<file path="config.mk">
export PLATFORM = ihp-sg13g2
export DESIGN_NAME = switch_mcu_fetch_pc_flat
export DESIGN_NICKNAME = d
export VERILOG_FILES = /design/src/rtl/switch_mcu_fetch_pc_if.sv /design/src/rtl/switch_mcu_fetch_pc.sv /design/src/flat_wrapper.sv
export SDC_FILE = /design/constraint.sdc
export NUM_CORES = 1
export LEC_CHECK = 0
export ABC_AREA = 1
export BUFFER_PORTS_ARGS = -buffer_cell sg13g2_buf_2
export CORE_MARGIN = 30
export CORE_UTILIZATION = 50
export DETAILED_ROUTE_END_ITERATION = 16
export PLACE_DENSITY_LB_ADDON = 0.08
export SYNTH_ARGS = -nofsm -noshare
export SYNTH_HDL_FRONTEND = slang
export SYNTH_SLANG_ARGS = --single-unit
export TNS_END_PERCENT = 20
</file>
<file path="constraint.sdc">
create_clock -name in_clk -period 2.6 [get_ports in_clk]
set_clock_uncertainty 0.2 [all_clocks]
set_input_delay 0.13 -clock in_clk [delete_from_list [all_inputs] [get_ports in_clk]]
set_output_delay 0.13 -clock in_clk [all_outputs]
set_load 0.01 [all_outputs]
</file>
<file path="src/rtl/switch_mcu_fetch_pc_if.sv">
// Fetch-stage bus bundle: redirect from EX, instruction memory port, decoder handshake.
// master = fetch unit, slave = surrounding pipeline/memory.
interface switch_mcu_fetch_pc_if;
    logic        in_pc_override;
    logic [31:0] in_pc_write;
    logic [1:0]  in_flush;
    logic        out_imem_ren;
    logic [31:0] out_imem_addr;
    logic [31:0] in_imem_rdata;
    logic [31:0] out_instr;
    logic [31:0] out_instr_pc;
    logic        out_instr_valid;
    logic        in_dec_ready;
    logic [31:0] out_pc_reg;

    modport master (
        input  in_pc_override, in_pc_write, in_flush, in_imem_rdata, in_dec_ready,
        output out_imem_ren, out_imem_addr, out_instr, out_instr_pc, out_instr_valid, out_pc_reg
    );

    modport slave (
        output in_pc_override, in_pc_write, in_flush, in_imem_rdata, in_dec_ready,
        input  out_imem_ren, out_imem_addr, out_instr, out_instr_pc, out_instr_valid, out_pc_reg
    );
endinterface

</file>
<file path="src/rtl/switch_mcu_fetch_pc.sv">
// PC register and fetch sequencer with a two-entry instruction buffer.
// state    | meaning
// S_IDLE   | one settling cycle after reset release, no fetch
// S_RUN    | issue fetches while buffer plus in-flight stays below depth
// S_BUBBLE | post-redirect dead cycles, counter counts down to 0
module switch_mcu_fetch_pc #(
    parameter logic [31:0] RESET_PC   = 32'h0000_0000,
    parameter int          FIFO_DEPTH = 2
) (
    input  logic                  in_clk,
    input  logic                  in_rst,
    switch_mcu_fetch_pc_if.master bus
);
    localparam logic [1:0] DEPTH = 2'(FIFO_DEPTH);

    typedef enum logic [1:0] {S_IDLE, S_RUN, S_BUBBLE} state_t;

    typedef struct packed {
        logic [31:0] pc;
        logic [31:0] instr;
    } entry_t;

    state_t      state;
    logic [1:0]  bub_cnt;
    logic        ovr_q;
    logic [31:0] pc;
    logic        ren_q;
    logic [31:0] addr_q;
    entry_t      ent0;
    entry_t      ent1;
    logic [1:0]  occ;

    logic        redir;
    logic [1:0]  flush_eff;
    logic        pop;
    logic [1:0]  occ_pop;
    logic [1:0]  fill;
    logic        issue;
    entry_t      nxt0;
    entry_t      nxt1;

    always_comb begin
        redir     = bus.in_pc_override && !ovr_q;
        flush_eff = (bus.in_flush == 2'd3) ? 2'd2 : bus.in_flush;
        pop       = (occ != 2'd0) && bus.in_dec_ready;
        occ_pop   = occ - {1'b0, pop};
        // ren_q is the single in-flight fetch; its word lands this cycle
        fill      = occ_pop + {1'b0, ren_q};
        issue     = (state == S_RUN) && !redir && (fill < DEPTH);
        nxt0      = pop ? ent1 : ent0;
        nxt1      = ent1;
        if (ren_q) begin
            if (occ_pop == 2'd0) begin
                nxt0 = {addr_q, bus.in_imem_rdata};
            end else begin
                nxt1 = {addr_q, bus.in_imem_rdata};
            end
        end
    end

    always_ff @(posedge in_clk or negedge in_rst) begin
        if (!in_rst) begin
            state   <= S_IDLE;
            bub_cnt <= 2'd0;
            ovr_q   <= 1'b0;
            pc      <= RESET_PC;
            ren_q   <= 1'b0;
            addr_q  <= 32'h0;
            ent0    <= '0;
            ent1    <= '0;
            occ     <= 2'd0;
        end else begin
            ovr_q <= bus.in_pc_override;
            ren_q <= issue;
            if (issue) begin
                addr_q <= pc;
                pc     <= pc + 32'd4;
            end
            // redirect drops the buffer and the word returning this cycle
            if (redir) begin
                pc  <= bus.in_pc_write;
                occ <= 2'd0;
            end else begin
                ent0 <= nxt0;
                ent1 <= nxt1;
                occ  <= fill;
            end
            if (redir) begin
                if (flush_eff == 2'd0) begin
                    state   <= S_RUN;
                    bub_cnt <= 2'd0;
                end else begin
                    state   <= S_BUBBLE;
                    bub_cnt <= flush_eff;
                end
            end else begin
                case (state)
                    S_IDLE:   state <= S_RUN;
                    S_RUN:    state <= S_RUN;
                    S_BUBBLE: begin
                        bub_cnt <= bub_cnt - 2'd1;
                        if (bub_cnt <= 2'd1) state <= S_RUN;
                    end
                    default:  state <= S_IDLE;
                endcase
            end
        end
    end

    assign bus.out_imem_ren    = ren_q;
    assign bus.out_imem_addr   = addr_q;
    assign bus.out_instr       = ent0.instr;
    assign bus.out_instr_pc    = ent0.pc;
    assign bus.out_instr_valid = (occ != 2'd0);
    assign bus.out_pc_reg      = pc;
endmodule

</file>
<file path="src/flat_wrapper.sv">
// flat-port wrapper written by rule: the top's interface ports become plain ports
module switch_mcu_fetch_pc_flat 
#(
    parameter logic [31:0] RESET_PC   = 32'h0000_0000,
    parameter int          FIFO_DEPTH = 2
)
  (in_clk, in_rst, bus_in_pc_override, bus_in_pc_write, bus_in_flush, bus_in_imem_rdata, bus_in_dec_ready, bus_out_imem_ren, bus_out_imem_addr, bus_out_instr, bus_out_instr_pc, bus_out_instr_valid, bus_out_pc_reg);
  switch_mcu_fetch_pc_if bus_i ();
  input  logic in_clk;
  input  logic in_rst;
  input wire logic [$bits(bus_i.in_pc_override)-1:0] bus_in_pc_override;
  input wire logic [$bits(bus_i.in_pc_write)-1:0] bus_in_pc_write;
  input wire logic [$bits(bus_i.in_flush)-1:0] bus_in_flush;
  input wire logic [$bits(bus_i.in_imem_rdata)-1:0] bus_in_imem_rdata;
  input wire logic [$bits(bus_i.in_dec_ready)-1:0] bus_in_dec_ready;
  output wire logic [$bits(bus_i.out_imem_ren)-1:0] bus_out_imem_ren;
  output wire logic [$bits(bus_i.out_imem_addr)-1:0] bus_out_imem_addr;
  output wire logic [$bits(bus_i.out_instr)-1:0] bus_out_instr;
  output wire logic [$bits(bus_i.out_instr_pc)-1:0] bus_out_instr_pc;
  output wire logic [$bits(bus_i.out_instr_valid)-1:0] bus_out_instr_valid;
  output wire logic [$bits(bus_i.out_pc_reg)-1:0] bus_out_pc_reg;
  assign bus_i.in_pc_override = bus_in_pc_override;
  assign bus_i.in_pc_write = bus_in_pc_write;
  assign bus_i.in_flush = bus_in_flush;
  assign bus_i.in_imem_rdata = bus_in_imem_rdata;
  assign bus_i.in_dec_ready = bus_in_dec_ready;
  assign bus_out_imem_ren = bus_i.out_imem_ren;
  assign bus_out_imem_addr = bus_i.out_imem_addr;
  assign bus_out_instr = bus_i.out_instr;
  assign bus_out_instr_pc = bus_i.out_instr_pc;
  assign bus_out_instr_valid = bus_i.out_instr_valid;
  assign bus_out_pc_reg = bus_i.out_pc_reg;
  switch_mcu_fetch_pc #(.RESET_PC(RESET_PC), .FIFO_DEPTH(FIFO_DEPTH)) u_core (.in_clk(in_clk), .in_rst(in_rst), .bus(bus_i));
endmodule
</file>
==> report_table.html, run 1 <==
<table>
<tr><th>Metric</th><th>Value</th></tr>
<tr><th colspan="2">Run status</th></tr>
<tr><td>Result of the run</td><td>finished with violations</td></tr>
<tr><td>Violations in the final reports</td><td>fanout limit, setup timing</td></tr>
<tr><th colspan="2">STA</th></tr>
<tr><td>Final setup TNS</td><td>-37.4 ps</td></tr>
<tr><td>Final setup violation count</td><td>1</td></tr>
<tr><td>Highest achievable clock rate</td><td>379 MHz</td></tr>
<tr><td>Min Hold Slack</td><td>24.2 ps</td></tr>
<tr><td>Crit path time final</td><td>2640 ps</td></tr>
<tr><td>Setup slack after layout</td><td>-37.4 ps</td></tr>
<tr><td>Setup repair after global routing missed its margin</td><td>true</td></tr>
<tr><td>Final period util</td><td>101%</td></tr>
<tr><td>Hold violation total from the final report</td><td>0</td></tr>
<tr><td>Max-slew violation count</td><td>0</td></tr>
<tr><td>Number of max-fanout violations in the final report</td><td>1</td></tr>
<tr><td>Slew at the pin closest to its max-slew limit</td><td>448 ps</td></tr>
<tr><td>Tightest slew margin relative to the limit</td><td>82.1%</td></tr>
<tr><th colspan="2">Floorplanning</th></tr>
<tr><td>Height of the chip</td><td>242 µm</td></tr>
<tr><td>Starting density of the core</td><td>50.3%</td></tr>
<tr><td>I/O pins</td><td>200</td></tr>
<tr><td>Die area</td><td>58600 µm²</td></tr>
<tr><td>FP Rows</td><td>48</td></tr>
<tr><td>Area of the core</td><td>32900 µm²</td></tr>
<tr><td>Tap cell count</td><td>0</td></tr>
<tr><td>Die outline width</td><td>242 µm</td></tr>
<tr><th colspan="2">Global routing</th></tr>
<tr><td>Number of antenna violations at the first check in global routing</td><td>0</td></tr>
<tr><td>Global routing Metal2 resource utilization</td><td>18.5%</td></tr>
<tr><td>Metal4 Track Usage GR</td><td>0%</td></tr>
<tr><td>Maximum number of pins on one net before global-route repair</td><td>17</td></tr>
<tr><td>Total routing resource utilization after global routing</td><td>8.01%</td></tr>
<tr><td>Via count of the first global-routing pass</td><td>8054</td></tr>
<tr><td>First-pass GRT wire length</td><td>53.7 mm</td></tr>
<tr><td>Most crowded layer after global routing</td><td>Metal2</td></tr>
<tr><td>Overall overflow remaining after global route</td><td>0</td></tr>
<tr><td>GRT Metal3 Usage</td><td>14.0%</td></tr>
<tr><th colspan="2">Yosys</th></tr>
<tr><td>Share of the synthesized area in the top cell type</td><td>59.2%</td></tr>
<tr><td>Warning count from the yosys run</td><td>1</td></tr>
<tr><td>Post-synthesis mux area share</td><td>7.23%</td></tr>
<tr><td>Nets in the synthesized netlist</td><td>1035</td></tr>
<tr><td>Post-synthesis xor/xnor area fraction</td><td>0.263%</td></tr>
<tr><td>Synthesis-stage register bit count</td><td>200</td></tr>
<tr><td>Post-synthesis cell type with the largest combined area</td><td>sg13g2_dfrbpq_1</td></tr>
<tr><td>Main combinational cell family by area after synthesis</td><td>simple AND/OR/NAND/NOR gates</td></tr>
<tr><td>Average cell area after synthesis</td><td>17.2 µm²</td></tr>
<tr><td>Gate count of the mapped netlist</td><td>965</td></tr>
<tr><td>Proportion of synthesized chip area in sequential cells</td><td>59.2%</td></tr>
<tr><td>Post-synthesis simple-gate area fraction</td><td>16.3%</td></tr>
<tr><td>Mapped Area</td><td>16600 µm²</td></tr>
<tr><td>Most area-consuming cells after synthesis</td><td>sg13g2_dfrbpq_1 (59%), sg13g2_o21ai_1 (9.3%), sg13g2_nand2_1 (7.5%)</td></tr>
<tr><td>Compound-Gate Fraction of Synth Area</td><td>10.4%</td></tr>
<tr><td>Distinct cell type count after synthesis</td><td>22</td></tr>
<tr><th colspan="2">Critical path</th></tr>
<tr><td>Depth of the most critical reg-to-reg path</td><td>17</td></tr>
<tr><td>Kind of cell adding the most delay to the critical path</td><td>simple AND/OR/NAND/NOR gates</td></tr>
<tr><td>Critical path's slowest cell</td><td>sg13g2_nand4_1</td></tr>
<tr><td>Crit path buffers/inverters</td><td>0</td></tr>
<tr><td>Type of the setup path with the least slack</td><td>flip-flop to flip-flop</td></tr>
<tr><td>Maximum fanout encountered on the critical timing path</td><td>3</td></tr>
<tr><td>RR Startpoint</td><td>u_core.bus.out_pc_reg[2]$_DFFE_PN0P_</td></tr>
<tr><td>Cell-by-cell trace of the critical path</td><td>nand2_2 &gt; nor3_2 &gt; nand4_1 &gt; nor3_2 &gt; nand4_1 &gt; nor3_2 &gt; nand4_1 &gt; nor3_2 &gt; nand4_1 &gt; nor3_2 &gt; nand3_1 &gt; nor3_2 &gt; nand2_2 &gt; nand2_2 &gt; nand3_1 &gt; nand2_1 &gt; nand2_2</td></tr>
<tr><td>Largest stage delay, worst path</td><td>200 ps</td></tr>
<tr><td>Required time of the worst setup path</td><td>2660 ps</td></tr>
<tr><td>Startpoint type of the worst setup path</td><td>flip-flop</td></tr>
<tr><td>Cell mode on critical path</td><td>sg13g2_nor3_2</td></tr>
<tr><td>Worst setup EP type</td><td>flip-flop</td></tr>
<tr><td>Destination of the worst register-to-register timing path</td><td>u_core.bus.out_pc_reg[31]$_DFFE_PN0P_</td></tr>
<tr><td>Worst reg2reg setup slack</td><td>-40 ps</td></tr>
<tr><td>CP arrival</td><td>2700 ps</td></tr>
<tr><th colspan="2">Route</th></tr>
<tr><td>Router iterations before antenna repair</td><td>4</td></tr>
<tr><td>Remaining design rule violation count</td><td>0</td></tr>
<tr><td>Via count normalized by instance count</td><td>5.55</td></tr>
<tr><td>Total length of routed wires</td><td>35.8 mm</td></tr>
<tr><td>Routed vias</td><td>7629</td></tr>
<tr><td>Per-cell routed wire length</td><td>26.1 µm</td></tr>
<tr><td>Metal3 Routed Length</td><td>17.2 mm</td></tr>
<tr><td>Wire length the detailed router placed on Metal2</td><td>18.2 mm</td></tr>
<tr><td>Detailed-routed wire length on Metal4</td><td>383 µm</td></tr>
<tr><td>Iteration-0 DRC Markers</td><td>290</td></tr>
<tr><td>Post-detailed-route count of antenna-violating nets</td><td>0</td></tr>
<tr><th colspan="2">Pwr</th></tr>
<tr><td>Lkg Pwr</td><td>868 nW</td></tr>
<tr><td>Total chip power</td><td>12.6 mW</td></tr>
<tr><td>Power Dens Cells</td><td>583 nW/µm²</td></tr>
<tr><td>Worst vdd rail ir drop</td><td>7.30 mV</td></tr>
<tr><th colspan="2">Place</th></tr>
<tr><td>Post-detail-place hpwl</td><td>28.0 mm</td></tr>
<tr><td>GP Congestion</td><td>0.540</td></tr>
<tr><td>Cell Count Post-Placement</td><td>1235</td></tr>
<tr><td># port buffers</td><td>199</td></tr>
<tr><th colspan="2">Final layout</th></tr>
<tr><td>Non-filler cells in the finished layout</td><td>1374</td></tr>
<tr><td>Growth of design area from synthesis to finish</td><td>30.8%</td></tr>
<tr><td>Proportion of layout cells with a drive suffix above 1</td><td>19.3%</td></tr>
<tr><td>Largest register by flop count</td><td>u_core.ent1</td></tr>
<tr><td>Number of flip-flops in the largest register</td><td>64</td></tr>
<tr><td># diodes</td><td>0</td></tr>
<tr><td>Fillers</td><td>1585</td></tr>
<tr><td>Number of nets in the finished design</td><td>1438</td></tr>
<tr><th colspan="2">Clock network</th></tr>
<tr><td>Clk slew on worst S/H paths</td><td>30 ps</td></tr>
<tr><td>CTS tree</td><td>done</td></tr>
<tr><td>Count of clock tree sinks</td><td>200</td></tr>
<tr><td>Largest buffer count on any clock path</td><td>3</td></tr>
<tr><td>Cell at the root of the clock tree</td><td>sg13g2_buf_8</td></tr>
<tr><td>Number of H-tree levels</td><td>5</td></tr>
<tr><td>Number of buffers added by the clock tree synthesis step</td><td>49</td></tr>
<tr><td>Worst skew pair latency</td><td>370 ps</td></tr>
<tr><th colspan="2">Min path</th></tr>
<tr><td>Hold/Removal Path Class</td><td>input port to flip-flop</td></tr>
<tr><td>Number of stages on the worst hold path</td><td>2</td></tr>
<tr><td>Source of the worst hold timing path</td><td>bus_in_pc_override</td></tr>
<tr><td>End of the worst hold path</td><td>u_core.ovr_q$_DFF_PN0_</td></tr>
<tr><th colspan="2">Job</th></tr>
<tr><td>Number of max-capacitance violations reported</td><td>0</td></tr>
</table>
[how the worst max path moves through the flow]
| stage | from | end | slack [ps] | depth (start not counted) |
|---|---|---|---|---|
| global placement | u_core.bus.out_pc_reg[2]$_DFFE_PN0P_ | u_core.bus.out_pc_reg[31]$_DFFE_PN0P_ | 40 | 17 |
| CTS | u_core.bus.out_pc_reg[2]$_DFFE_PN0P_ | u_core.bus.out_pc_reg[31]$_DFFE_PN0P_ | 6 | 17 |
| floorplan | u_core.bus.out_pc_reg[3]$_DFFE_PN0P_ | u_core.bus.out_pc_reg[31]$_DFFE_PN0P_ | 90 | 17 |
| detailed placement | u_core.bus.out_pc_reg[2]$_DFFE_PN0P_ | u_core.bus.out_pc_reg[31]$_DFFE_PN0P_ | 10 | 17 |
| finish | u_core.bus.out_pc_reg[2]$_DFFE_PN0P_ | u_core.bus.out_pc_reg[31]$_DFFE_PN0P_ | -40 | 17 |
| global route | u_core.bus.out_pc_reg[2]$_DFFE_PN0P_ | u_core.bus.out_pc_reg[31]$_DFFE_PN0P_ | -240 | 17 |
[cell usage in the layout (no fill, tap or decap), drive strengths merged]
cell	count
a21o	2
a21oi	9
a221oi	4
a22oi	2
buf	394
dfrbpq	200
dlygate4sd3	70
inv	125
mux2	66
nand2	175
nand2b	1
nand3	114
nand3b	1
nand4	4
nor2	24
nor2b	3
nor3	7
o21ai	170
xnor2	3
[per-layer routing]
layer,vias up,part of all wire [%]
Metal3,68,48
Metal2,3398,51
Metal1,4161,-
Metal4,2,1.1
Metal5,-,0.039
[cell families (layout without fill, tap and decap cells)]
family / Yosys count / in the layout
compound gates: 187 / 187
xor+xnor: 3 / 3
buf+inv: 180 / 589
flops: 200 / 200
mux: 66 / 66
simple gates: 329 / 329
[power by group]
group	internal (mW)	switching, mW
Combinational	1.54	1.92
Clock	1.84	0.919
Sequential	5.93	0.483
Total	9.31	3.32
[area by class of cell]
type                       instances  area (µm²)  share of cell area (%)
clock buffer                      49        1500                    6.94
clock inverter                     8        43.5                   0.201
inverter                         117         639                    2.95
multi-input combinational        585        5660                    26.1
sequential                       200        9800                    45.2
timing repair buffer             415        4020                    18.5
[synthesized netlist by cell type]
master	instances
sg13g2_dfrbpq_1	200
sg13g2_nand2_1	171
sg13g2_o21ai_1	170
sg13g2_inv_1	116
sg13g2_nand3_1	114
sg13g2_mux2_1	66
sg13g2_buf_1	62
sg13g2_nor2_1	24
sg13g2_a21oi_1	9
sg13g2_nor3_2	6
sg13g2_a221oi_1	4
sg13g2_nand2_2	4
sg13g2_nand4_1	4
sg13g2_nor2b_1	3
sg13g2_xnor2_1	3
sg13g2_a21o_1	2
sg13g2_a22oi_1	2
sg13g2_buf_4	1
sg13g2_inv_2	1
sg13g2_nand2b_1	1
sg13g2_nand3b_1	1
sg13g2_nor3_1	1
[what timing repair did]
| item | CTS | global route |
|---|---|---|
| setup endpoints to repair | 0 | 4 |
| setup buffers | 0 | 12 |
| resized for setup | 0 | 2 |
| hold buffers | 70 | 0 |
| endpoints found under the hold margin | 106 | 0 |
[stage by stage]
step                      worst slack (ps)  utilization, %  area [µm²]
after floorplan                       87.7               -       16600
after global placement                43.9            57.4       18900
after detailed placement              11.0            57.4       18900
after CTS                             5.98            65.5       21600
after global routing                  -241            65.8       21700
final                                -37.4            65.8       21700
Note: power is estimated with default switching activity, not from simulation.
==> inputs of run 2 (changes only) <==
clock period = 3.07 ns   (was 2.6 ns; I/O delays follow)
==> run 2 against run 1 <==
The flow finishes with violations (fanout limit). Count of clock-buffer cells in the layout is the same. Routed wire length shrank 0.82%. First-iteration DRC count shrank 6.2%. Power shrank 15%. Design area shrank 0.55%. Combinational power shrank 16%. Highest routed layer is now Metal4. Clock power shrank 16%. Hold slack gained 36 ps. Via count shrank 0.79%. Largest power group unchanged. Maximum frequency shrank 7.2%.
==> report_table.html, run 2 (same netlist as run 1, synthesis figures left out) <==
<table>
<tr><th>Metric</th><th>Value</th></tr>
<tr><th colspan="2">Global routing</th></tr>
<tr><td>Number of antenna violations at the first check in global routing</td><td>0 (unchanged)</td></tr>
<tr><td>Maximum number of pins on one net before global-route repair</td><td>17 (unchanged)</td></tr>
<tr><td>Overall overflow remaining after global route</td><td>0 (unchanged)</td></tr>
<tr><td>Total routing resource utilization after global routing</td><td>7.96% (-0.051 points)</td></tr>
<tr><td>Via count of the first global-routing pass</td><td>8221 (+2.1%)</td></tr>
<tr><td>First-pass GRT wire length</td><td>53.5 mm (-0.35%)</td></tr>
<tr><th colspan="2">Min path</th></tr>
<tr><td>Number of stages on the worst hold path</td><td>2 (unchanged)</td></tr>
<tr><td>Source of the worst hold timing path</td><td>bus_in_pc_override</td></tr>
<tr><td>Hold/Removal Path Class</td><td>input port to flip-flop</td></tr>
<tr><td>End of the worst hold path</td><td>u_core.ovr_q$_DFF_PN0_</td></tr>
<tr><th colspan="2">Critical path</th></tr>
<tr><td>Required time of the worst setup path</td><td>3130 ps (+470 ps)</td></tr>
<tr><td>Type of the setup path with the least slack</td><td>flip-flop to flip-flop</td></tr>
<tr><td>Startpoint type of the worst setup path</td><td>flip-flop</td></tr>
<tr><td>Depth of the most critical reg-to-reg path</td><td>17 (unchanged)</td></tr>
<tr><td>Worst setup EP type</td><td>flip-flop</td></tr>
<tr><td>Worst reg2reg setup slack</td><td>230 ps (+270 ps)</td></tr>
<tr><td>RR Startpoint</td><td>u_core.bus.out_pc_reg[3]$_DFFE_PN0P_</td></tr>
<tr><td>Maximum fanout encountered on the critical timing path</td><td>5 (+2)</td></tr>
<tr><td>Cell mode on critical path</td><td>sg13g2_nor3_2</td></tr>
<tr><td>CP arrival</td><td>2900 ps (+200 ps)</td></tr>
<tr><td>Largest stage delay, worst path</td><td>240 ps (+40 ps)</td></tr>
<tr><td>Critical path's slowest cell</td><td>sg13g2_nand4_1</td></tr>
<tr><td>Destination of the worst register-to-register timing path</td><td>u_core.bus.out_pc_reg[31]$_DFFE_PN0P_</td></tr>
<tr><td>Cell-by-cell trace of the critical path</td><td>nand2_2 &gt; nor3_2 &gt; nand4_1 &gt; nor3_2 &gt; nand4_1 &gt; nor3_2 &gt; nand4_1 &gt; nor3_2 &gt; nand4_1 &gt; nor3_2 &gt; nand3_1 &gt; nor3_2 &gt; nand2_2 &gt; nand2_2 &gt; nand3_1 &gt; nand2_1 &gt; nand2_2</td></tr>
<tr><th colspan="2">STA</th></tr>
<tr><td>Number of max-fanout violations in the final report</td><td>1 (unchanged)</td></tr>
<tr><td>Crit path time final</td><td>2840 ps (+204 ps)</td></tr>
<tr><td>Setup slack after layout</td><td>228 ps (+266 ps)</td></tr>
<tr><td>Tightest slew margin relative to the limit</td><td>82.4% (+0.30 points)</td></tr>
<tr><td>Max-slew violation count</td><td>0 (unchanged)</td></tr>
<tr><td>Highest achievable clock rate</td><td>352 MHz (-7.2%)</td></tr>
<tr><td>Min Hold Slack</td><td>60.6 ps (+36.4 ps)</td></tr>
<tr><td>Setup repair after global routing missed its margin</td><td>false</td></tr>
<tr><td>Hold violation total from the final report</td><td>0 (unchanged)</td></tr>
<tr><td>Slew at the pin closest to its max-slew limit</td><td>440 ps (-7.54 ps)</td></tr>
<tr><td>Final period util</td><td>92.6% (-8.9 points)</td></tr>
<tr><td>Final setup TNS</td><td>0 ps (+37.4 ps)</td></tr>
<tr><td>Final setup violation count</td><td>0 (-1)</td></tr>
<tr><th colspan="2">Route</th></tr>
<tr><td>Remaining design rule violation count</td><td>0 (unchanged)</td></tr>
<tr><td>Metal3 Routed Length</td><td>17.4 mm (+0.98%)</td></tr>
<tr><td>Routed vias</td><td>7569 (-0.79%)</td></tr>
<tr><td>Via count normalized by instance count</td><td>5.58 (+0.53%)</td></tr>
<tr><td>Post-detailed-route count of antenna-violating nets</td><td>0 (unchanged)</td></tr>
<tr><td>Iteration-0 DRC Markers</td><td>272 (-6.2%)</td></tr>
<tr><td>Wire length the detailed router placed on Metal2</td><td>17.7 mm (-3.0%)</td></tr>
<tr><td>Per-cell routed wire length</td><td>26.2 µm (+0.49%)</td></tr>
<tr><td>Detailed-routed wire length on Metal4</td><td>476 µm (+24%)</td></tr>
<tr><td>Router iterations before antenna repair</td><td>5 (+1)</td></tr>
<tr><td>Total length of routed wires</td><td>35.5 mm (-0.82%)</td></tr>
<tr><th colspan="2">Pwr</th></tr>
<tr><td>Total chip power</td><td>10.7 mW (-15%)</td></tr>
<tr><td>Power Dens Cells</td><td>496 nW/µm² (-15%)</td></tr>
<tr><td>Worst vdd rail ir drop</td><td>6.63 mV (-9.1%)</td></tr>
<tr><td>Lkg Pwr</td><td>868 nW (about the same)</td></tr>
<tr><th colspan="2">Final layout</th></tr>
<tr><td>Number of flip-flops in the largest register</td><td>64 (unchanged)</td></tr>
<tr><td>Number of nets in the finished design</td><td>1420 (-1.3%)</td></tr>
<tr><td>Fillers</td><td>1613 (+1.8%)</td></tr>
<tr><td>Sequential cell area</td><td>9800 µm² (about the same)</td></tr>
<tr><td>Commonest non-fill, non-tap cell in the layout</td><td>sg13g2_buf_2</td></tr>
<tr><td>Non-filler cells in the finished layout</td><td>1356 (-1.3%)</td></tr>
<tr><td>End-of-flow core utilization</td><td>65.4% (-0.36 points)</td></tr>
<tr><td>Final std cell area, no fill</td><td>21500 µm² (-0.55%)</td></tr>
<tr><td>Most used cells in the layout excluding fill and tap cells</td><td>sg13g2_buf_2 (207), sg13g2_dfrbpq_1 (200), sg13g2_nand2_1 (171), sg13g2_o21ai_1 (170), sg13g2_inv_1 (124)</td></tr>
<tr><td># diodes</td><td>0 (unchanged)</td></tr>
<tr><td>Growth of design area from synthesis to finish</td><td>30.1%</td></tr>
<tr><td>Proportion of layout cells with a drive suffix above 1</td><td>19.8% (+0.48 points)</td></tr>
<tr><td>Area used by multi-input combinational logic</td><td>5660 µm² (unchanged)</td></tr>
<tr><td>Largest register by flop count</td><td>u_core.ent1</td></tr>
<tr><th colspan="2">Floorplanning</th></tr>
<tr><td>I/O pins</td><td>200 (unchanged)</td></tr>
<tr><td>Tap cell count</td><td>0 (unchanged)</td></tr>
<tr><td>Height of the chip</td><td>242 µm (unchanged)</td></tr>
<tr><td>Area of the core</td><td>32900 µm² (unchanged)</td></tr>
<tr><td>Die area</td><td>58600 µm² (unchanged)</td></tr>
<tr><td>FP Rows</td><td>48 (unchanged)</td></tr>
<tr><td>Die outline width</td><td>242 µm (unchanged)</td></tr>
<tr><td>Starting density of the core</td><td>50.3% (unchanged)</td></tr>
<tr><th colspan="2">Run status</th></tr>
<tr><td>Violations in the final reports</td><td>fanout limit</td></tr>
<tr><td>Result of the run</td><td>finished with violations</td></tr>
<tr><th colspan="2">Clock network</th></tr>
<tr><td>Number of H-tree levels</td><td>5 (unchanged)</td></tr>
<tr><td>CTS tree</td><td>done</td></tr>
<tr><td>Worst skew pair latency</td><td>370 ps (about the same)</td></tr>
<tr><td>Largest buffer count on any clock path</td><td>3 (unchanged)</td></tr>
<tr><td>Cell at the root of the clock tree</td><td>sg13g2_buf_8</td></tr>
<tr><td>Clk slew on worst S/H paths</td><td>30 ps (about the same)</td></tr>
<tr><td>Number of gates resized after CTS</td><td>0 (unchanged)</td></tr>
<tr><td>Number of buffers added by the clock tree synthesis step</td><td>49 (unchanged)</td></tr>
<tr><td>Count of clock tree sinks</td><td>200 (unchanged)</td></tr>
<tr><th colspan="2">Place</th></tr>
<tr><td>Cell Count Post-Placement</td><td>1225 (-0.81%)</td></tr>
<tr><td># port buffers</td><td>199 (unchanged)</td></tr>
<tr><td>Worst slack, placed</td><td>205 ps (+194 ps)</td></tr>
<tr><td>GP Congestion</td><td>0.539 (-0.20%)</td></tr>
<tr><td>Cell Area, Placed</td><td>18800 µm² (-0.31%)</td></tr>
<tr><td>Post-detail-place hpwl</td><td>27.9 mm (-0.30%)</td></tr>
<tr><th colspan="2">Job</th></tr>
<tr><td>Number of max-capacitance violations reported</td><td>0 (unchanged)</td></tr>
</table>
## run 2: worst max path at each step
stage	from	endpoint	depth (start not counted)
after floorplan	u_core.bus.out_pc_reg[3]$_DFFE_PN0P_	u_core.bus.out_pc_reg[31]$_DFFE_PN0P_	17
after global placement	u_core.bus.out_pc_reg[3]$_DFFE_PN0P_	u_core.bus.out_pc_reg[31]$_DFFE_PN0P_	17
after detailed placement	u_core.bus.out_pc_reg[3]$_DFFE_PN0P_	u_core.bus.out_pc_reg[31]$_DFFE_PN0P_	17
after CTS	u_core.bus.out_pc_reg[3]$_DFFE_PN0P_	u_core.bus.out_pc_reg[31]$_DFFE_PN0P_	17
after global routing	u_core.bus.out_pc_reg[3]$_DFFE_PN0P_	u_core.bus.out_pc_reg[31]$_DFFE_PN0P_	17
final	u_core.bus.out_pc_reg[3]$_DFFE_PN0P_	u_core.bus.out_pc_reg[31]$_DFFE_PN0P_	17
## run 2: power by group
group          switching, mW  internal, mW
sequential             0.417          5.02
combinational           1.63          1.29
clock                  0.774          1.55
## run 2: per-layer routing
| layer | GRT usage (%) | part of all wire, % |
|---|---|---|
| Metal5 | 0 | 0 |
| Metal4 | 0.0670 | 1.3 |
| Metal3 | 14.2 | 49 |
| Metal2 | 18.0 | 50 |
## run 2: timing repair
action,4_1_cts,5_1_grt
setup buffers,0,4
hold endpoints to repair,113,0
hold buffers,70,0
endpoints found under the setup margin,0,2
## run 2: final cells by class
class                           count  share of cell area [%]
Multi-Input combinational cell    585                    26.3
Inverter                          117                    2.96
Clock inverter                      8                   0.202
Sequential cell                   200                    45.5
Timing Repair Buffer              397                    18.1
Clock buffer                       49                    6.98
## run 2: worst max-delay path: cells and delay by family, from the launching register on
| family | cells | cell delay [ps] |
|---|---|---|
| AND/OR/NAND/NOR | 17 | 2290 |
| flip-flops | 1 | 230 |
